[src/rtl/sample_serializer_if.sv]
// Sample-in / DAC-pins bundle for sample_serializer.
// The slave modport is the serializer's view; the master modport is the view of
// whatever drives samples and observes the DAC pins (the mixer side plus a monitor).
interface sample_serializer_if;
  logic [15:0] data_in;
  logic        data_valid_in;
  logic        bclk_out;
  logic        lrclk_out;
  logic        sdata_out;
  logic        frame_start_out;
  logic        overrun_out;

  modport slave (
    input  data_in,
    input  data_valid_in,
    output bclk_out,
    output lrclk_out,
    output sdata_out,
    output frame_start_out,
    output overrun_out
  );

  modport master (
    output data_in,
    output data_valid_in,
    input  bclk_out,
    input  lrclk_out,
    input  sdata_out,
    input  frame_start_out,
    input  overrun_out
  );
endinterface

[src/rtl/sample_serializer.sv]
// Serial audio transmitter.
//
// A one-deep buffer holds the sample. The same 16-bit sample is sent MSB-first
// in both the left and the right slot of a 32-bit stereo frame.
// Define SAMPLE_SERIALIZER_LEFT_JUSTIFY_EN to select the left-justified format
// (no 1-bit delay). Without it, the block uses I2S format.
module sample_serializer #(
  parameter int unsigned BCLK_DIV = 16
) (
  input logic                 clk_in,
  input logic                 reset_in,
  sample_serializer_if.slave  bus_io
);

  localparam int unsigned CntW = (BCLK_DIV > 1) ? $clog2(BCLK_DIV) : 1;
  localparam logic [CntW-1:0] CntMax = CntW'(BCLK_DIV - 1);

  logic [CntW-1:0] cnt_q, cnt_d;
  logic            bclk_q, bclk_d;
  logic [4:0]      pos_q, pos_d;
  logic            lrclk_q, lrclk_d;
  logic            sdata_q, sdata_d;
  logic            frame_start_q, frame_start_d;
  logic            overrun_q, overrun_d;
  logic [15:0]     hold_q, hold_d;
  logic            hold_full_q, hold_full_d;
  logic [15:0]     cur_q, cur_d;

  logic            tick;
  logic            fall_evt;
  logic            boundary;
  logic [3:0]      slot_k;
  logic [3:0]      bit_idx;

  // Divider terminal count and the events it creates.
  always_comb begin
    tick     = (cnt_q == CntMax);
    fall_evt = tick & bclk_q;
    boundary = fall_evt & (pos_q == 5'd31);
  end

  // Next-state for clocking, buffering and the serial output bit.
  always_comb begin
    cnt_d         = tick ? '0 : cnt_q + 1'b1;
    bclk_d        = tick ? ~bclk_q : bclk_q;
    pos_d         = fall_evt ? pos_q + 5'd1 : pos_q;
    lrclk_d       = lrclk_q;
    sdata_d       = sdata_q;
    hold_d        = hold_q;
    hold_full_d   = hold_full_q;
    cur_d         = cur_q;
    frame_start_d = boundary;
    overrun_d     = 1'b0;
    slot_k        = pos_d[3:0];
    bit_idx       = 4'd0;

    // At the frame boundary the held sample moves on. If no sample is held, the
    // current one repeats.
    if (boundary) begin
      if (hold_full_q) begin
        cur_d = hold_q;
      end
      hold_full_d = 1'b0;
    end

    // If a load and a write occur together, the old hold has already moved to
    // cur above. The write then refills hold, so this does not count as an overrun.
    if (bus_io.data_valid_in) begin
      hold_d      = bus_io.data_in;
      hold_full_d = 1'b1;
      overrun_d   = hold_full_q & ~boundary;
    end

    if (fall_evt) begin
      lrclk_d = pos_d[4];
`ifdef SAMPLE_SERIALIZER_LEFT_JUSTIFY_EN
      bit_idx = 4'd15 - slot_k;
      sdata_d = cur_d[bit_idx];
`else
      // Offset 0 of each slot carries the LSB of the sample sent before it. At
      // pos 0 that is the previous frame's sample, so use the pre-load cur.
      bit_idx = 4'd0 - slot_k;
      sdata_d = (slot_k == 4'd0) ? cur_q[0] : cur_d[bit_idx];
`endif
    end
  end

  // State registers with synchronous active-high reset.
  always_ff @(posedge clk_in) begin
    if (reset_in) begin
      cnt_q         <= '0;
      bclk_q        <= 1'b0;
      pos_q         <= 5'd31;
      lrclk_q       <= 1'b0;
      sdata_q       <= 1'b0;
      frame_start_q <= 1'b0;
      overrun_q     <= 1'b0;
      hold_q        <= '0;
      hold_full_q   <= 1'b0;
      cur_q         <= '0;
    end else begin
      cnt_q         <= cnt_d;
      bclk_q        <= bclk_d;
      pos_q         <= pos_d;
      lrclk_q       <= lrclk_d;
      sdata_q       <= sdata_d;
      frame_start_q <= frame_start_d;
      overrun_q     <= overrun_d;
      hold_q        <= hold_d;
      hold_full_q   <= hold_full_d;
      cur_q         <= cur_d;
    end
  end

  // All outputs come straight from registers.
  always_comb begin
    bus_io.bclk_out        = bclk_q;
    bus_io.lrclk_out       = lrclk_q;
    bus_io.sdata_out       = sdata_q;
    bus_io.frame_start_out = frame_start_q;
    bus_io.overrun_out     = overrun_q;
  end

endmodule

[src/flat_wrapper.sv]
// flat-port wrapper written by rule: the top's interface ports become plain ports
module sample_serializer_flat 
#(
  parameter int unsigned BCLK_DIV = 16
)
  (clk_in, reset_in, bus_io_data_in, bus_io_data_valid_in, bus_io_bclk_out, bus_io_lrclk_out, bus_io_sdata_out, bus_io_frame_start_out, bus_io_overrun_out);
  sample_serializer_if bus_io_i ();
  input logic clk_in;
  input logic reset_in;
  input wire logic [$bits(bus_io_i.data_in)-1:0] bus_io_data_in;
  input wire logic [$bits(bus_io_i.data_valid_in)-1:0] bus_io_data_valid_in;
  output wire logic [$bits(bus_io_i.bclk_out)-1:0] bus_io_bclk_out;
  output wire logic [$bits(bus_io_i.lrclk_out)-1:0] bus_io_lrclk_out;
  output wire logic [$bits(bus_io_i.sdata_out)-1:0] bus_io_sdata_out;
  output wire logic [$bits(bus_io_i.frame_start_out)-1:0] bus_io_frame_start_out;
  output wire logic [$bits(bus_io_i.overrun_out)-1:0] bus_io_overrun_out;
  assign bus_io_i.data_in = bus_io_data_in;
  assign bus_io_i.data_valid_in = bus_io_data_valid_in;
  assign bus_io_bclk_out = bus_io_i.bclk_out;
  assign bus_io_lrclk_out = bus_io_i.lrclk_out;
  assign bus_io_sdata_out = bus_io_i.sdata_out;
  assign bus_io_frame_start_out = bus_io_i.frame_start_out;
  assign bus_io_overrun_out = bus_io_i.overrun_out;
  sample_serializer #(.BCLK_DIV(BCLK_DIV)) u_core (.clk_in(clk_in), .reset_in(reset_in), .bus_io(bus_io_i));
endmodule
[config.mk]
export PLATFORM = asap7
export DESIGN_NAME = sample_serializer_flat
export DESIGN_NICKNAME = d
export VERILOG_FILES = /design/src/rtl/sample_serializer_if.sv /design/src/rtl/sample_serializer.sv /design/src/flat_wrapper.sv
export SDC_FILE = /design/constraint.sdc
export NUM_CORES = 1
export LEC_CHECK = 0
export BUFFER_PORTS_ARGS = -buffer_cell BUFx2_ASAP7_75t_R
export CAP_MARGIN = 10
export CORE_ASPECT_RATIO = 0.8
export CORE_MARGIN = 1.5
export CORE_UTILIZATION = 40
export CORNER = BC
export CTS_CLUSTER_SIZE = 24
export DETAILED_ROUTE_END_ITERATION = 16
export SLEW_MARGIN = 20
export SYNTH_ARGS = -nofsm -noshare
export SYNTH_HDL_FRONTEND = slang
export SYNTH_SLANG_ARGS = --single-unit
export TNS_END_PERCENT = 1
[constraint.sdc]
# times in ps, capacitances in fF
create_clock -name clk_in -period 310 [get_ports clk_in]
set_input_delay 15.5 -clock clk_in [delete_from_list [all_inputs] [get_ports clk_in]]
set_output_delay 15.5 -clock clk_in [all_outputs]
set_load 0.5 [all_outputs]
==> results of run 1 <==
area by class of cell:
class / instances / share of cell area (%)
clock buffers: 7 / 2.343
well taps: 58 / 4.529
multi-input cells: 152 / 42.60
repair buffers: 51 / 10.23
flip-flops and latches: 47 / 36.70
inverters: 28 / 3.280
clock inverters: 1 / 0.3124
per-layer routing:
metal | track usage [%] | up-vias
M3 | 8.058 | 90
M6 | 0 | 0
M4 | 1.761 | 16
M7 | 0 | -
M1 | - | 914
M5 | 1.476 | 0
M2 | 12.14 | 1176
registers in the layout, summed over array words and instances (netlist names):
register,flops
u_core.pos_q,5
u_core.bus_io.bclk_out,1
u_core.cur_q,16
u_core.hold_q,16
u_core.cnt_q,4
u_core.bus_io.overrun_out,1
u_core.bus_io.lrclk_out,1
u_core.hold_full_q,1
u_core.bus_io.sdata_out,1
u_core.bus_io.frame_start_out,1
layout by cell type (no fill, tap or decap), drive strengths merged, types with 2 or more instances in the layout:
master	synthesis	final
BUF	17	58
DFFHQN	47	47
NAND2	32	32
INV	28	29
OA211	28	28
AO21	13	13
AND3	10	10
OR3	9	9
NOR2	9	9
OR4	8	8
AND2	8	8
OAI21	7	7
OR2	7	7
AOI211	3	3
XNOR2	3	3
OR5	2	2
OA31	2	2
AND4	2	2
OA21	2	2
AO221	2	2
report_power, final:
group	internal (mW)	switching (mW)	total, mW
combinational	0.0207	0.0158	0.0365
clock	0.0725	0.0807	0.153
sequential	0.235	0.00627	0.241
total	0.328	0.103	0.431
per-stage QoR:
step	hold WS (ps)	area (µm²)
finish	0.8150	37.34
global placement	31.12	34.82
global route	0.02776	37.34
CTS	0.7343	37.19
detailed placement	31.21	34.82
floorplan	15.05	32.29
tightest hold or removal path: stages:
cell	delay, ps
BUFx2	10
BUFx2	12
OA211x2	20
cells by family (layout without fill, tap and decap cells):
group,after synthesis,count (layout),synth area share [%]
compound gates,59,59,21.67
simple gates,89,89,25.60
flops,47,47,42.44
xor+xnor,4,4,1.986
buf+inv,45,87,8.307
worst max path at each step:
stage	from	endpoint	slack [ps]	cells past startpoint
floorplan	u_core.cnt_q[0]$_SDFF_PP0_	u_core.bus_io.sdata_out$_SDFFE_PP0P_	78	9
global placement	u_core.cnt_q[0]$_SDFF_PP0_	u_core.bus_io.sdata_out$_SDFFE_PP0P_	41	7
detailed placement	u_core.cnt_q[0]$_SDFF_PP0_	u_core.bus_io.sdata_out$_SDFFE_PP0P_	38	7
CTS	u_core.cnt_q[0]$_SDFF_PP0_	u_core.bus_io.sdata_out$_SDFFE_PP0P_	33	7
global route	u_core.cnt_q[0]$_SDFF_PP0_	u_core.bus_io.sdata_out$_SDFFE_PP0P_	24	7
finish	u_core.cnt_q[0]$_SDFF_PP0_	u_core.bus_io.sdata_out$_SDFFE_PP0P_	31	7
what timing repair did:
action	CTS	global route
gates resized for setup	0	0
hold endpoints to repair	20	2
hold buffers	19	2
==> metrics.csv, run 1 <==
stage;metric;value;unit
timing;final-report max-slew violation count;0;
clocking;CTS Buffer Depth;2;
timing;fmax;3588;MHz
critical_path;Worst path most repeated cell;OA211x2;
critical_path;reg2reg start;u_core.cnt_q[0]$_SDFF_PP0_;
timing;final hold vios;0;
worst_hold_path;Hold Path Depth;3;
critical_path;Worst R2R End;u_core.bus_io.sdata_out$_SDFFE_PP0P_;
clocking;CTS Buf Count;5;
cells_and_area;Cell Count, Final, Fillers Out;344;
timing;Final setup violation count;0;
synth;asr flop ratio synth;0;%
status;outcome;finished, final reports clean;
cells_and_area;Multi-input gate area;15.91;µm²
route;total wire length;551;µm
timing;fin crit share;89.90;%
critical_path;crit path capture type;register;
die;die area;144.0;µm²
clocking;htree depth;2;
timing;RSZ-0062 raised after global routing;false;
route;post-DR vias/cell;6.384;
cells_and_area;Util after Layout;47.74;%
place;Port-buffer cells;23;
critical_path;Crit Path Class;reg -> reg;
timing;Final WS setup;31.30;ps
place;Routability Congestion;0.5259;
place;Setup WS pre-CTS;38.41;ps
clocking;# clock sinks;47;
cells_and_area;Reg area;13.71;µm²
synth;Synth Warn #;1;
clocking;Clock Latency Late Sink;43;ps
cells_and_area;fraction of layout instances using a drive strength above 1;38.81;%
critical_path;worst reg-to-reg setup slack;31;ps
timing;min Tclk post-route;278.7;ps
critical_path;CP top delay family;simple AND/OR/NAND/NOR gates;
power_and_ir_drop;Peak VDD IR;2984;µV
route;routed wire length per instance;1.602;µm
cells_and_area;Area Overhead vs Synth;15.62;%
cells_and_area;NumNets Final;304;
route;WL M4;37;µm
die;Die Width;13.05;µm
synth;Syn Area/Cell;0.1324;µm²
synth;Yosys top cell area share;42.44;%
grt;vias in the first global route;1973;
clocking;CTS tree;done;
route;Antenna Nets Post-Route;0;
grt;grt ovf;0;
job;Max-Cap Viols;0;
worst_hold_path;hold_sp;bus_io_data_in[3];
synth;post-synthesis sequential area ratio;42.44;%
place;cell count after placement;315;
timing;max_slew headroom;55.71;%
die;placement row count;29;
cells_and_area;Fill cells;400;
die;# IOs;24;
synth;Mapped Cells;244;
grt;first-pass GRT wire length;904;µm
route;# DRC;0;
power_and_ir_drop;Pwr Density;11530;nW/µm²
route;Via Count;2196;
route;Initial DRC Count;111;
route;DR top layer;M5;
synth;Synth area leader;DFFHQNx1;
power_and_ir_drop;Pleak;23.73;nW
timing;Slew @ Worst Pin;141.7;ps
clocking;Post-CTS Setup Bufs;0;
worst_hold_path;worst hold endpoint;u_core.hold_q[3]$_SDFFE_PP0P_;
place;placed wire-length estimate;393.9;µm
die;Initial Utilization;41.29;%
clocking;Root Driver;BUFx2;
synth;distinct cell type count after synthesis;28;
die;Core Area;78.22;µm²
critical_path;critical path's largest stage delay;66;ps
critical_path;r2r worst-path depth;7;
route;DRT M2 WL;257;µm
synth;most frequent cells after synthesis;DFFHQNx1, NAND2x1, INVx1, OA211x2, AO21x1;
grt;largest net degree at the start of global routing;34;
synth;post-synth net total;263;
timing;setup TNS;0;ps
cells_and_area;diode count;0;
critical_path;Buf/Inv on CP;0;
synth;most area-consuming cells after synthesis;DFFHQNx1, OA211x2, NAND2x1, INVx1, AO21x1;
critical_path;CP Max Fanout;13;
synth;Post-synth top flop;DFFHQNx1;
synth;Yosys reg bits;47;
route;router iterations before antenna repair;4;
critical_path;CP required;342;ps
critical_path;Crit path arrival time;310;ps
die;Die Y;11.04;µm
worst_hold_path;worst min path class;in -> reg;
route;M3 WL;236;µm
power_and_ir_drop;Power, Total;0.4306;mW
timing;post-route clock skew;4.758;ps
synth;top-count cell post-synth;DFFHQNx1;
grt;All-Layer GR Usage;4.761;%
critical_path;startpoint types;register;
critical_path;CP max stage cell;OR5x1;
clocking;Reg clk slew, reported paths;36;ps
synth;synthesized cell area;32.30;µm²
critical_path;worst path cell trace;OR5x1, OR3x1, OA211x2, AO21x1, AND3x1, OA211x2, AOI221x1;
Power figures use the tool's default switching activity.
==> inputs of run 2 (changes only) <==
==> constraint.sdc (replaced) <==
# times in ps, capacitances in fF
create_clock -name clk_in -period 310 [get_ports clk_in]
set_input_delay 46.5 -clock clk_in [delete_from_list [all_inputs] [get_ports clk_in]]
set_output_delay 46.5 -clock clk_in [all_outputs]
set_load 0.5 [all_outputs]
==> metrics.csv, run 2 (same netlist as run 1, synthesis figures left out) <==
stage;metric;value;unit;change
status;outcome;finished, final reports clean;;
cells_and_area;top flop regs;u_core.cur_q x16, u_core.hold_q x16, u_core.pos_q x5;;
grt;largest net degree at the start of global routing;33;;-2.9%
cells_and_area;Cell Count, Final, Fillers Out;324;;-5.8%
timing;RSZ-0062 raised after global routing;false;;
cells_and_area;fraction of layout instances using a drive strength above 1;34.21;%;-4.6 points
critical_path;CP required;342;ps;about the same
grt;All-Layer GR Usage;4.951;%;+0.19 points
critical_path;Crit path arrival time;306;ps;-4 ps
power_and_ir_drop;Pleak;22.79;nW;-4.0%
grt;grt ovf;0;;unchanged
route;post-DR vias/cell;6.667;;+4.4%
place;Routability Congestion;0.5414;;+2.9%
clocking;# hold bufs at CTS;0;;-19
place;placed wire-length estimate;412.7;µm;+4.8%
timing;post-route clock skew;4.214;ps;-0.5447 ps
timing;fmax;3643;MHz;+1.5%
timing;final-report max-slew violation count;0;;unchanged
worst_hold_path;worst min path class;in -> reg;;
critical_path;Crit Path Class;reg -> reg;;
critical_path;reg2reg start;u_core.cnt_q[0]$_SDFF_PP0_;;
route;Via Count;2160;;-1.6%
cells_and_area;Fill cells;403;;+0.75%
place;Setup WS pre-CTS;40.59;ps;+2.183 ps
route;Initial DRC Count;90;;-19%
timing;Final WS setup;35.50;ps;+4.205 ps
clocking;htree depth;2;;unchanged
clocking;Clock Latency Late Sink;42;ps;about the same
die;Core Area;78.22;µm²;unchanged
timing;Slew @ Worst Pin;84.37;ps;-57.36 ps
die;placement row count;29;;unchanged
route;routed wire length per instance;1.735;µm;+8.3%
die;Initial Utilization;41.29;%;unchanged
power_and_ir_drop;Power, Total;0.4254;mW;-1.2%
critical_path;r2r worst-path depth;7;;unchanged
route;# DRC;0;;unchanged
power_and_ir_drop;Peak VDD IR;2923;µV;-2.1%
critical_path;startpoint types;register;;
power_and_ir_drop;Pwr Density;11850;nW/µm²;+2.8%
route;router iterations before antenna repair;2;;-2
route;Antenna Nets Post-Route;0;;unchanged
die;Die Y;11.04;µm;unchanged
timing;min Tclk post-route;274.5;ps;-4.205 ps
route;total wire length;562;µm;+2.0%
cells_and_area;most common cell after layout, fill and taps aside;DFFHQNx1;;
clocking;CTS Buf Count;5;;unchanged
timing;fin crit share;88.55;%;-1.4 points
worst_hold_path;worst hold endpoint;u_core.bus_io.overrun_out$_SDFF_PP0_;;
timing;setup TNS;0;ps;unchanged
clocking;Root Driver;BUFx2;;
clocking;CTS tree;done;;
grt;first-pass GRT wire length;938;µm;+3.8%
place;Port-buffer cells;23;;unchanged
clocking;Post-CTS Setup Bufs;0;;unchanged
die;Die Width;13.05;µm;unchanged
clocking;# clock sinks;47;;unchanged
timing;Min Hold Slack;12.92;ps;+12.10 ps
clocking;CTS Buffer Depth;2;;unchanged
place;cell count after placement;316;;+0.32%
die;# IOs;24;;unchanged
timing;Final setup violation count;0;;unchanged
clocking;Reg clk slew, reported paths;34;ps;-2 ps
worst_hold_path;hold_sp;bus_io_data_valid_in;;
job;Max-Cap Viols;0;;unchanged
grt;vias in the first global route;2058;;+4.3%
critical_path;Worst R2R End;u_core.bus_io.sdata_out$_SDFFE_PP0P_;;
die;die area;144.0;µm²;unchanged
cells_and_area;leading cell types in the layout, fill and taps excluded;DFFHQNx1, NAND2x1, BUFx2;;
cells_and_area;NumNets Final;284;;-6.6%
clocking;post-cts sizing count;0;;unchanged
critical_path;crit path capture type;register;;
timing;final hold vios;0;;unchanged
critical_path;worst reg-to-reg setup slack;36;ps;+4 ps
cells_and_area;diode count;0;;unchanged
worst_hold_path;Hold Path Depth;2;;-1
critical_path;CP Max Fanout;11;;-2
timing;max_slew headroom;73.63;%;+18 points
cells_and_area;Area Overhead vs Synth;11.15;%;
run 2: cell types whose count changed in the layout (fill, tap and decap cells not counted), sizes merged:
cell  before  now
BUF       58   38
run 2: area by class of cell:
| cell class | count | area (µm²) | area share (%) |
|---|---|---|---|
| multi-input cells | 152 | 15.91 | 44.31 |
| flip-flops and latches | 47 | 13.71 | 38.18 |
| repair buffers | 31 | 2.377 | 6.621 |
| well taps | 58 | 1.691 | 4.712 |
| inverters | 28 | 1.225 | 3.412 |
| clock buffers | 7 | 0.8748 | 2.437 |
| clock inverters | 1 | 0.1166 | 0.3249 |
run 2: worst max-delay path by stage:
stage | slack (ps) | cells past startpoint | startpoint | endpoint
CTS | 35 | 7 | u_core.cnt_q[0]$_SDFF_PP0_ | u_core.bus_io.sdata_out$_SDFFE_PP0P_
global route | 28 | 7 | u_core.cnt_q[0]$_SDFF_PP0_ | u_core.bus_io.sdata_out$_SDFFE_PP0P_
detailed placement | 41 | 7 | u_core.cnt_q[0]$_SDFF_PP0_ | u_core.bus_io.sdata_out$_SDFFE_PP0P_
finish | 36 | 7 | u_core.cnt_q[0]$_SDFF_PP0_ | u_core.bus_io.sdata_out$_SDFFE_PP0P_
floorplan | 78 | 9 | u_core.cnt_q[0]$_SDFF_PP0_ | u_core.bus_io.sdata_out$_SDFFE_PP0P_
global placement | 45 | 7 | u_core.cnt_q[0]$_SDFF_PP0_ | u_core.bus_io.sdata_out$_SDFFE_PP0P_
run 2: per-layer routing:
metal  routed length [µm]  track usage (%)
M7                      0                0
M6                      0                0
M5                     15            1.363
M4                     43            1.928
M3                    246            8.841
M2                    257            12.13
run 2: worst max-delay path: stages (launching register included):
cell	delay, ps
DFFHQNx1	53
OR5x1	63
OR3x1	47
OA211x2	40
AO21x1	16
AND3x1	11
OA211x2	22
AOI221x1	10
run 2: through the flow:
stage / utilization, % / area, µm²
final: 45.89 / 35.90
after global routing: 45.89 / 35.90
after CTS: 45.89 / 35.90
after detailed placement: 44.62 / 34.90
after global placement: 44.62 / 34.90
after floorplan: - / 32.29
run 2: power breakdown:
group | switching, mW | total, mW | internal, mW
Clock | 0.0806 | 0.153 | 0.0725
Combinational | 0.0146 | 0.0314 | 0.0167
Sequential | 0.00622 | 0.241 | 0.235
Total | 0.101 | 0.425 | 0.324
